## src/rtl/seq_divider.sv

```systemverilog
// 9-bit restoring sequential divider: one quotient bit per cycle, MSB first.
// Define SEQ_DIVIDER_REMAINDER_EN to register and drive the remainder output (otherwise tied to 0).
module seq_divider (
  input  logic       clk,
  input  logic       rst_n,
  input  logic       start,
  input  logic [8:0] dividend,
  input  logic [8:0] divisor,
  output logic       busy,
  output logic       done,
  output logic [8:0] quotient,
  output logic [8:0] remainder,
  output logic       div_zero
);

  typedef enum logic [1:0] {S_IDLE, S_BUSY, S_DONE} state_t;

  state_t     state_q, state_d;
  logic [3:0] cnt_q, cnt_d;
  logic [8:0] dvd_q, dvd_d;
  logic [8:0] dvs_q, dvs_d;
  logic [8:0] rem_q, rem_d;
  logic [8:0] quo_q, quo_d;
  logic [8:0] quotient_q, quotient_d;
  logic       div_zero_q, div_zero_d;

  logic [9:0] shifted;
  logic [9:0] trial;
  logic       borrow;
  logic       q_bit;
  logic [8:0] rem_next;
  logic       unused_trial_msb;

  // Trial subtraction: a non-negative result is always below the divisor, so 9 bits hold it.
  always_comb begin
    shifted          = {rem_q, dvd_q[cnt_q]};
    {borrow, trial}  = {1'b0, shifted} - {2'b00, dvs_q};
    q_bit            = ~borrow;
    rem_next         = q_bit ? trial[8:0] : shifted[8:0];
    unused_trial_msb = trial[9] ^ shifted[9];
  end

  always_comb begin
    state_d    = state_q;
    cnt_d      = cnt_q;
    dvd_d      = dvd_q;
    dvs_d      = dvs_q;
    rem_d      = rem_q;
    quo_d      = quo_q;
    quotient_d = quotient_q;
    div_zero_d = div_zero_q;
    case (state_q)
      S_IDLE: begin
        if (start) begin
          dvd_d   = dividend;
          dvs_d   = divisor;
          cnt_d   = 4'd8;
          rem_d   = '0;
          quo_d   = '0;
          state_d = S_BUSY;
        end
      end
      S_BUSY: begin
        rem_d = rem_next;
        quo_d = {quo_q[7:0], q_bit};
        if (cnt_q == 4'd0) begin
          quotient_d = {quo_q[7:0], q_bit};
          div_zero_d = (dvs_q == 9'd0);
          state_d    = S_DONE;
        end else begin
          cnt_d = cnt_q - 4'd1;
        end
      end
      S_DONE: state_d = S_IDLE;
      default: state_d = S_IDLE;
    endcase
  end

  always_ff @(posedge clk) begin
    if (!rst_n) begin
      state_q    <= S_IDLE;
      cnt_q      <= '0;
      dvd_q      <= '0;
      dvs_q      <= '0;
      rem_q      <= '0;
      quo_q      <= '0;
      quotient_q <= '0;
      div_zero_q <= 1'b0;
    end else begin
      state_q    <= state_d;
      cnt_q      <= cnt_d;
      dvd_q      <= dvd_d;
      dvs_q      <= dvs_d;
      rem_q      <= rem_d;
      quo_q      <= quo_d;
      quotient_q <= quotient_d;
      div_zero_q <= div_zero_d;
    end
  end

`ifdef SEQ_DIVIDER_REMAINDER_EN
  logic [8:0] remainder_q, remainder_d;

  always_comb begin
    remainder_d = remainder_q;
    if (state_q == S_BUSY && cnt_q == 4'd0) remainder_d = rem_next;
  end

  always_ff @(posedge clk) begin
    if (!rst_n) remainder_q <= '0;
    else        remainder_q <= remainder_d;
  end

  assign remainder = remainder_q;
`else
  assign remainder = '0;
`endif

  assign busy     = (state_q != S_IDLE);
  assign done     = (state_q == S_DONE);
  assign quotient = quotient_q;
  assign div_zero = div_zero_q;

endmodule
```

## config.mk

```make
export PLATFORM = ihp-sg13g2
export DESIGN_NAME = seq_divider
export DESIGN_NICKNAME = d
export VERILOG_FILES = /design/src/rtl/seq_divider.sv
export SDC_FILE = /design/constraint.sdc
export NUM_CORES = 1
export LEC_CHECK = 0
export ABC_AREA = 1
export BUFFER_PORTS_ARGS = -buffer_cell sg13g2_buf_2
export CAP_MARGIN = 20
export CELL_PAD_IN_SITES_DETAIL_PLACEMENT = 0
export CELL_PAD_IN_SITES_GLOBAL_PLACEMENT = 1
export CORE_MARGIN = 20
export CORE_UTILIZATION = 40
export CTS_CLUSTER_DIAMETER = 150
export DETAILED_ROUTE_END_ITERATION = 8
export GPL_TIMING_DRIVEN = 0
export PLACE_DENSITY = 0.83
export SETUP_SLACK_MARGIN = 0.4
export SLEW_MARGIN = 25
export SYNTH_ARGS = -nofsm -noshare
export SYNTH_HDL_FRONTEND = slang
export SYNTH_SLANG_ARGS = --single-unit
```

## constraint.sdc

```tcl
create_clock -name clk -period 1.52 [get_ports clk]
set_input_delay 0.152 -clock clk [delete_from_list [all_inputs] [get_ports clk]]
set_output_delay 0.152 -clock clk [all_outputs]
set_load 0.01 [all_outputs]
```

==> summary.log, run 1 <==
[run_status] outcome finished, violations left
[run_status] violations in the final reports setup timing
[layout] flip-flop and latch area 2500 sq um
[layout] area overhead of the layout relative to synthesis 28.3%
[floorplanning] Top Ports 42
[yosys] average size of a mapped cell 14.3 sq um
[route] drt total wl 9400 um
[yosys] FF+latch count, synth 51
[critical_path] arrival time at the worst endpoint 1.92 ns
[floorplanning] Site Rows 28
[timing] worst clock skew on the final layout 0.00523 ns
[timing] Hold Violations, Final 0
[timing] final critical-path required period 1.82 ns
[yosys] post-synth top area share 51.4%
[layout] ratio of cells with drive above 1 in the final layout 19.3%
[hold_path] Min-Delay Path Class in -> reg
[route] remaining routing DRC violations 0
[yosys] Synth warnings 1
[layout] Post-Layout Cell Count 482
[clock_tree] Sinks on Clock Net 51
[placed_design] hpwl dp 7260 um
[clock_tree] CTS clock-pin slew for the worst setup and hold paths 0.05 ns
[power] PD cells 544 nW/um^2
[power] VDD IR-drop max 8620 uV
[layout] final core occ 53.6%
[yosys] leading area contributor after synthesis sg13g2_dfrbpq_1
[floorplanning] core box area 11600 sq um
[global_route] maximum number of pins on one net before global-route repair 9
[floorplanning] vertical die dimension 150 um
[timing] final-layout setup total negative slack -2.15 ns
[yosys] sequential fraction of the synthesis area 51.4%
[critical_path] worst setup path category reg -> reg
[timing] highest clock rate 551 MHz
[power] overall power after layout 3.39 mW
[timing] post-layout worst setup margin -0.295 ns
[floorplanning] horizontal extent of the die 150 um
[global_route] Metal2 routing resource usage after global routing 16.2%
[critical_path] critical path required time 1.63 ns
[route] antenna viol nets, final 0
[global_route] highest-utilization routing layer at the global route stage Metal2
[timing] RSZ-0062 raised after global routing true
[route] via/cell ratio 4.84
[floorplanning] num tapcells 0
[critical_path] peak fanout along the critical path 7
[yosys] cell area after synthesis 4860 sq um
[critical_path] path depth of the worst reg2reg path 20
[yosys] number of distinct library cell variants in the gate-level netlist after synthesis 22
[critical_path] Worst setup SP type register
[floorplanning] Die Outline Area 22600 sq um
[timing] final setup vio count 11
[critical_path] Worst setup EP type register
[power] leakage power 359 nW
[critical_path] maximum cell stage delay along the critical path 0.26 ns
[yosys] most common cell in the netlist sg13g2_dfrbpq_1
[clock_tree] Post-CTS Hold Buffers 0
[yosys] Post-Synthesis Cells 339
[critical_path] Cell Chain, Critical Path nand2_1 > nand3_1 > nand3_1 > nand3_1 > nand3_1 > buf_1 > buf_1 > buf_1 > buf_1 > buf_2 > buf_1 > buf_1 > buf_1 > buf_2 > buf_2 > buf_2 > xnor2_1 > a21oi_1 > o21ai_1 > a21oi_1
[global_route] global-route wire length before repair 14700 um
[yosys] most frequent cells after synthesis 51 x sg13g2_dfrbpq_1, 50 x sg13g2_nand2_1, 49 x sg13g2_inv_1
[placed_design] number of cells after detailed placement 442
[clock_tree] clock latency at the later pin of the worst-skew pair 0.24 ns
[timing] Slew headroom 88.1%
[placed_design] number of buffer cells added on primary ports 32
[timing] Final Cycle Share 119%
[layout] final net count 500
[clock_tree] CTS HTree Levels 3
[clock_tree] Max Buffers Root-to-Sink 2
[global_route] Remaining Overflow, GRT 0
[timing] number of max-fanout violations in the final report 0
[global_route] GR Util Metal4 0.104%
[hold_path] number of cells on the worst hold path 3
[route] via count of the routed design 2334
[floorplanning] starting density of the core 41.8%
[global_route] via count of the first global-routing pass 2373
[global_route] antenna violations before repair 0
[yosys] Main synth FF type sg13g2_dfrbpq_1
[clock_tree] buffer type at the clock tree root sg13g2_buf_4
[critical_path] crit-path most repeated cell sg13g2_buf_1
[route] DRC marker count from the first detailed-route iteration 90
[layout] FILL cells 703
[timing] measured slew at the worst slew-check pin 0.297 ns
[job] max-cap violations 0
[critical_path] cell at the slowest stage of the critical path sg13g2_dfrbpq_2
[yosys] cells taking the most area after synthesis sg13g2_dfrbpq_1 51%, sg13g2_a21oi_1 8.4%, sg13g2_nand2_1 7.5%
[route] average wire length per cell after detail routing 19.5 um
[route] Initial DRT Pass Iterations 6
[clock_tree] number of clock buffers inserted by TritonCTS 9
[clock_tree] CTS tree built
[placed_design] routability congestion estimate from global placement 0.481
[global_route] total routing resource utilization after global routing 5.92%
[layout] area used by multi-input combinational logic 1970 sq um
[timing] max-slew violation count 0
[layout] Ant. Diodes 0
[placed_design] DP Worst Slack -0.403 ns
[global_route] GR Metal3 Demand/Resource 8.37%
==> registers in the layout, summed over array words and instances (netlist names) <==
name,flops
cnt_q,4
div_zero,1
dvd_q,9
dvs_q,9
quo_q,8
quotient,9
rem_q,9
state_q,2
==> final timing paths <==
path / slack, ns / endpoint / startpoint
max: -0.30 / rem_q[1] / cnt_q[2]
min: 0.11 / state_q[1] / rst_n
max reg2reg: -0.30 / rem_q[1] / cnt_q[2]
min reg2reg: 0.29 / dvd_q[5] / dvd_q[5]
==> worst max-delay path, delay by kind of cell (launching register included) <==
| family | cells | cell delay, ns |
|---|---|---|
| buf+inv | 11 | 0.74 |
| simple gates | 5 | 0.38 |
| xor+xnor | 1 | 0.09 |
| compound gates | 3 | 0.22 |
| flops | 1 | 0.26 |
==> report_power, final <==
| group | internal, mW | total [mW] | switching [mW] |
|---|---|---|---|
| registers | 1.94 | 1.99 | 0.0506 |
| logic | 0.422 | 0.868 | 0.446 |
| clock network | 0.228 | 0.531 | 0.303 |
| total | 2.59 | 3.39 | 0.799 |
==> per-stage QoR <==
stage	hold WS [ns]	cell area, sq um
finish	0.107	6230
CTS	0.101	6020
floorplan	0.265	5310
global placement	0.283	5600
detailed placement	0.287	5690
global route	0.0913	6230
==> layout by cell type, fill, tap and decap left out, types with 13 or more instances in the layout <==
master | synthesis | routed
sg13g2_a21oi_1 | 45 | 41
sg13g2_buf_1 | 21 | 42
sg13g2_buf_2 | 0 | 42
sg13g2_buf_4 | 1 | 13
sg13g2_dfrbpq_1 | 51 | 48
sg13g2_inv_1 | 49 | 52
sg13g2_nand2_1 | 50 | 41
sg13g2_nand2_2 | 10 | 19
sg13g2_nand3_1 | 23 | 23
sg13g2_nor2_1 | 20 | 18
sg13g2_o21ai_1 | 33 | 33
sg13g2_tiehi | 1 | 51
==> cell families (layout without fill, tap and decap cells) <==
kind of cell / Yosys count / after routing / synth area share [%]
buffers and inverters: 72 / 157 / 9.15
AO/OA/AOI/OAI: 85 / 85 / 16.1
other: 2 / 60 / 0.299
XOR/XNOR: 10 / 10 / 2.99
AND/OR/NAND/NOR: 119 / 119 / 20.0
flip-flops: 51 / 51 / 51.4
==> layer usage <==
layer   routed length (um)  share of wire, %
Metal5                   0                 0
Metal4                 136               1.4
Metal3                3600                38
Metal2                5660                60
==> final cells by class <==
cell class / instances / area share (%)
tie cells: 60 / 6.98
plain buffers: 22 / 2.88
multi-input cells: 214 / 31.6
clock buffers: 9 / 2.10
clock inverters: 5 / 0.437
repair buffers: 71 / 11.3
flip-flops and latches: 51 / 40.2
inverters: 50 / 4.51
==> what timing repair did <==
item                       4_1_cts  5_1_grt
pin swaps                        1       15
resized for setup               12       30
setup buffers                   16       10
setup endpoints to repair       42       44
Note: power is estimated with default switching activity, not from simulation.
==> inputs of run 2 (changes only) <==
SETUP_SLACK_MARGIN = 0.02   (was 0.4)
==> summary.log, run 2 (synthesis gave the netlist of run 1 again) <==
[critical_path] flop-to-flop setup slack -0.17 ns
[critical_path] Worst setup SP type register
[floorplanning] Top Ports 42
[route] Initial DRT Pass Iterations 4
[placed_design] placement-stage cell area 5690 sq um
[job] max-cap violations 0
[critical_path] Worst setup EP type register
[global_route] antenna violations before repair 0
[layout] FILL cells 724
[timing] RSZ-0062 raised after global routing true
[route] antenna viol nets, final 0
[clock_tree] Sinks on Clock Net 51
[timing] Worst Hold Slack 0.118 ns
[timing] number of max-fanout violations in the final report 0
[power] VDD IR-drop max 13400 uV
[layout] summed area of non-filler cells in the final layout 6180 sq um
[critical_path] peak fanout along the critical path 7
[floorplanning] Die Outline Area 22600 sq um
[floorplanning] core box area 11600 sq um
[timing] final-layout setup total negative slack -1.32 ns
[layout] Ant. Diodes 0
[placed_design] hpwl dp 7340 um
[critical_path] dominant delay contributor by cell family on the critical path simple AND/OR/NAND/NOR gates
[route] remaining routing DRC violations 0
[clock_tree] CTS clock-pin slew for the worst setup and hold paths 0.05 ns
[clock_tree] CTS HTree Levels 3
[timing] Hold Violations, Final 0
[timing] max-slew violation count 0
[timing] final setup vio count 11
[route] average wire length per cell after detail routing 19.6 um
[clock_tree] Max Buffers Root-to-Sink 2
[timing] Slew headroom 92.0%
[layout] leading cell type in the layout, fill and taps excluded sg13g2_buf_1
[floorplanning] starting density of the core 41.8%
[clock_tree] Post-CTS Hold Buffers 0
[critical_path] CP Buf/Inv Count 5
[global_route] global-route wire length before repair 15200 um
[layout] ratio of cells with drive above 1 in the final layout 14.9%
[timing] post-layout worst setup margin -0.166 ns
[floorplanning] vertical die dimension 150 um
[route] via/cell ratio 4.93
[hold_path] Min-Delay Path Class in -> reg
[power] leakage power 356 nW
[placed_design] routability congestion estimate from global placement 0.481
[run_status] violations in the final reports setup timing
[clock_tree] number of clock buffers inserted by TritonCTS 9
[clock_tree] buffer type at the clock tree root sg13g2_buf_4
[clock_tree] clock latency at the later pin of the worst-skew pair 0.23 ns
[global_route] via count of the first global-routing pass 2433
[power] overall power after layout 3.32 mW
[critical_path] worst setup path category reg -> reg
[critical_path] maximum cell stage delay along the critical path 0.25 ns
[timing] highest clock rate 593 MHz
[global_route] total routing resource utilization after global routing 6.09%
[critical_path] critical path required time 1.63 ns
[run_status] outcome finished, violations left
[route] via count of the routed design 2416
[timing] final critical-path required period 1.69 ns
[route] drt total wl 9580 um
[critical_path] arrival time at the worst endpoint 1.79 ns
[global_route] maximum number of pins on one net before global-route repair 9
[floorplanning] Site Rows 28
[route] DRC marker count from the first detailed-route iteration 122
[layout] most frequent cells in the layout 64 x sg13g2_buf_1, 52 x sg13g2_inv_1, 51 x sg13g2_tiehi
[layout] area overhead of the layout relative to synthesis 27.1%
[timing] worst clock skew on the final layout 0.00508 ns
[floorplanning] horizontal extent of the die 150 um
[layout] final net count 506
[timing] Final Cycle Share 111%
[critical_path] crit-path most repeated cell sg13g2_nand3_1
[timing] measured slew at the worst slew-check pin 0.202 ns
[placed_design] number of buffer cells added on primary ports 32
[global_route] Remaining Overflow, GRT 0
[floorplanning] num tapcells 0
[power] PD cells 537 nW/um^2
[critical_path] Cell Chain, Critical Path inv_4 > nand2_2 > nand3_1 > nand3_1 > nand3_1 > nand3_1 > nand2_1 > nand2_2 > nand2_2 > nand3_1 > nand3_1 > nand2_2 > buf_1 > buf_1 > buf_1 > buf_1 > xor2_1 > nand2_1 > nand3_1 > a21oi_1
[critical_path] cell at the slowest stage of the critical path sg13g2_dfrbpq_2
[clock_tree] CTS tree built
run 2: stage by stage:
| step | setup slack [ns] | instances | utilization (%) |
|---|---|---|---|
| final | -0.166 | 490 | 53.1 |
| after global routing | -0.342 | 490 | 53.1 |
| after CTS | -0.159 | 489 | 52.9 |
| after detailed placement | -0.409 | 442 | 48.9 |
| after global placement | -0.210 | 429 | 48.1 |
| after floorplan | 0.00680 | 397 | - |
run 2: final cells by class:
class                      instances  area [sq um]  area share (%)
sequential                        51          2500            40.5
multi-input combinational        214          1950            31.6
timing repair buffer              77           660            10.7
tie                               60           435            7.05
inverter                          50           281            4.55
buffer                            22           176            2.85
clock buffer                      11           145            2.35
clock inverter                     5          27.2           0.441
run 2: worst register-to-register path, stage delays in order (launching register included):
cell	delay, ns
sg13g2_dfrbpq_2	0.25
sg13g2_inv_4	0.05
sg13g2_nand2_2	0.04
sg13g2_nand3_1	0.04
sg13g2_nand3_1	0.08
sg13g2_nand3_1	0.06
sg13g2_nand3_1	0.10
sg13g2_nand2_1	0.06
sg13g2_nand2_2	0.06
sg13g2_nand2_2	0.04
sg13g2_nand3_1	0.09
sg13g2_nand3_1	0.07
sg13g2_nand2_2	0.06
sg13g2_buf_1	0.08
sg13g2_buf_1	0.06
sg13g2_buf_1	0.06
sg13g2_buf_1	0.07
sg13g2_xor2_1	0.09
sg13g2_nand2_1	0.04
sg13g2_nand3_1	0.07
sg13g2_a21oi_1	0.08
run 2: final timing paths:
path,cells after the start,from,endpoint
max reg2reg,20,cnt_q[2],rem_q[6]
min reg2reg,2,quotient[4],quotient[4]
max,20,cnt_q[2],rem_q[6]
min,3,dividend[4],dvd_q[4]
run 2: metal layers:
| metal | GRT usage, % | vias to the layer above | wire length, um |
|---|---|---|---|
| Metal5 | 0 | - | 0 |
| Metal4 | 0.0831 | 0 | 237 |
| Metal3 | 8.66 | 32 | 3770 |
| Metal2 | 16.6 | 1020 | 5570 |
| Metal1 | - | 1364 | - |
run 2: report_power, final:
group,internal (mW),switching [mW]
logic,0.352,0.432
clock network,0.243,0.304
registers,1.94,0.0492
total,2.53,0.785
run 2: repair_timing:
action	in CTS	in global routing
setup endpoints to repair	18	18
pin swaps	7	9
setup buffers	33	5
gates resized for setup	12	6
==> inputs of run 3 (changes only) <==
TNS_END_PERCENT = 20   (was not set)
==> summary.log, run 3 (synthesis gave the netlist of run 1 again) <==
[power] proportion of power drawn by combinational gates 24.8%
[placed_design] number of buffer cells added on primary ports 32
[clock_tree] CTS tree built
[clock_tree] Max Buffers Root-to-Sink 2
[timing] measured slew at the worst slew-check pin 0.255 ns
[timing] max-slew violation count 0
[hold_path] number of cells on the worst hold path 3
[timing] final-layout setup total negative slack -2.04 ns
[route] average wire length per cell after detail routing 19.8 um
[layout] FILL cells 690
[hold_path] startpoint of the most critical hold path rst_n
[critical_path] Worst setup EP type register
[global_route] via count of the first global-routing pass 2462
[global_route] Remaining Overflow, GRT 0
[floorplanning] Site Rows 28
[timing] final critical-path required period 1.77 ns
[timing] final setup vio count 11
[floorplanning] num tapcells 0
[global_route] maximum number of pins on one net before global-route repair 9
[route] via count of the routed design 2383
[floorplanning] core box area 11600 sq um
[critical_path] worst flop-to-flop path startpoint cnt_q[2]
[route] via/cell ratio 4.93
[timing] worst clock skew on the final layout 0.00531 ns
[run_status] violations in the final reports setup timing
[critical_path] path depth of the worst reg2reg path 19
[power] leakage power 364 nW
[layout] ratio of cells with drive above 1 in the final layout 15.5%
[timing] number of max-fanout violations in the final report 0
[floorplanning] horizontal extent of the die 150 um
[timing] Slew headroom 89.8%
[critical_path] critical path required time 1.63 ns
[clock_tree] clock latency at the later pin of the worst-skew pair 0.24 ns
[clock_tree] buffer type at the clock tree root sg13g2_buf_4
[layout] Ant. Diodes 0
[clock_tree] Sinks on Clock Net 51
[global_route] antenna violations before repair 0
[placed_design] routability congestion estimate from global placement 0.481
[floorplanning] Die Outline Area 22600 sq um
[placed_design] hpwl dp 7460 um
[global_route] total routing resource utilization after global routing 6.22%
[power] Clock Power Share 15.7%
[power] sequential power share 59.4%
[floorplanning] starting density of the core 41.8%
[critical_path] worst setup path category reg -> reg
[clock_tree] Post-CTS Hold Buffers 0
[job] max-cap violations 0
[run_status] outcome finished, violations left
[global_route] global-route wire length before repair 15500 um
[critical_path] arrival time at the worst endpoint 1.88 ns
[route] antenna viol nets, final 0
[clock_tree] CTS clock-pin slew for the worst setup and hold paths 0.05 ns
[timing] highest clock rate 564 MHz
[clock_tree] number of clock buffers inserted by TritonCTS 9
[timing] Final Cycle Share 117%
[timing] Hold Violations, Final 0
[clock_tree] CTS HTree Levels 3
[critical_path] peak fanout along the critical path 7
[power] Sw Share 23.8%
[floorplanning] Top Ports 42
[power] PD cells 543 nW/um^2
[route] remaining routing DRC violations 0
[layout] most frequent cells in the layout 57 x sg13g2_buf_1, 53 x sg13g2_inv_1, 51 x sg13g2_tiehi
[timing] Worst Hold Slack 0.112 ns
[route] drt total wl 9580 um
[critical_path] source of the critical timing path cnt_q[2]
[route] Initial DRT Pass Iterations 4
[layout] final net count 501
[critical_path] Worst setup SP type register
[power] VDD IR-drop max 5150 uV
[layout] leading cell type in the layout, fill and taps excluded sg13g2_buf_1
[power] power spent charging and discharging nets 0.798 mW
[floorplanning] vertical die dimension 150 um
[power] internal portion of total power 2.55 mW
[hold_path] Min-Delay Path Class in -> reg
[layout] area overhead of the layout relative to synthesis 26.7%
[timing] RSZ-0062 raised after global routing true
[route] DRC marker count from the first detailed-route iteration 98
[timing] post-layout worst setup margin -0.253 ns
[run 3: critical path, stage by stage, from the launching register on]
cell and delay (ns):
sg13g2_dfrbpq_2 0.25, sg13g2_inv_4 0.05, sg13g2_nand2_2 0.03, sg13g2_nand3_1 0.09, sg13g2_nand3_1 0.07, sg13g2_nand3_1 0.11
sg13g2_nand3_1 0.07, sg13g2_nand2_1 0.07, sg13g2_nand2_2 0.05, sg13g2_nand2_2 0.06, sg13g2_nand3_1 0.06, sg13g2_nand3_1 0.10
sg13g2_nand2_2 0.06, sg13g2_nand2_2 0.05, sg13g2_nand2_2 0.04, sg13g2_buf_2 0.08, sg13g2_xnor2_1 0.14, sg13g2_nand2b_1 0.13
sg13g2_nand2_2 0.07, sg13g2_a21oi_2 0.08
[run 3: final timing paths]
path / slack [ns] / endpoint
hold / removal: 0.11 / state_q[1]
setup reg to reg: -0.25 / rem_q[8]
hold reg to reg: 0.30 / quotient[8]
setup / recovery: -0.25 / rem_q[8]
[run 3: power by group through the flow]
stage / sequential (mW) / clock (mW) / combinational, mW
finish: 1.99 / 0.527 / 0.832
global route: 1.99 / 0.599 / 0.920
CTS: 1.99 / 0.548 / 0.794
detailed placement: 2.01 / 0 / 0.614
global placement: 2.01 / 0 / 0.583
floorplan: 2.00 / 0 / 0.461
[run 3: timing repair]
action	CTS	global route
pin swaps	4	12
resized for setup	12	9
endpoints found under the setup margin	15	18
setup buffers	29	7
endpoints found under the hold margin	0	0
[run 3: per-stage QoR]
step	setup slack [ns]	power [mW]	utilization (%)	instance area [sq um]	instances
global placement	-0.209	2.59	48.1	5600	429
detailed placement	-0.430	2.63	48.9	5690	442
finish	-0.253	3.35	52.9	6160	483
floorplan	0.00642	2.46	-	5310	397
global route	-0.363	3.51	52.9	6160	483
CTS	-0.200	3.33	52.8	6140	485
[run 3: final cells by class]
| cell class | count | area (sq um) | share of cell area [%] |
|---|---|---|---|
| tie cells | 60 | 435 | 7.07 |
| inverters | 50 | 283 | 4.59 |
| plain buffers | 22 | 176 | 2.86 |
| flip-flops and latches | 51 | 2500 | 40.6 |
| clock inverters | 5 | 27.2 | 0.442 |
| repair buffers | 72 | 644 | 10.5 |
| multi-input cells | 214 | 1960 | 31.8 |
| clock buffers | 9 | 131 | 2.12 |
[run 3: metal layers]
layer | track usage (%) | wire length [um]
Metal2 | 17.2 | 5670
Metal3 | 8.53 | 3630
Metal4 | 0.208 | 285
Metal5 | 0 | 0
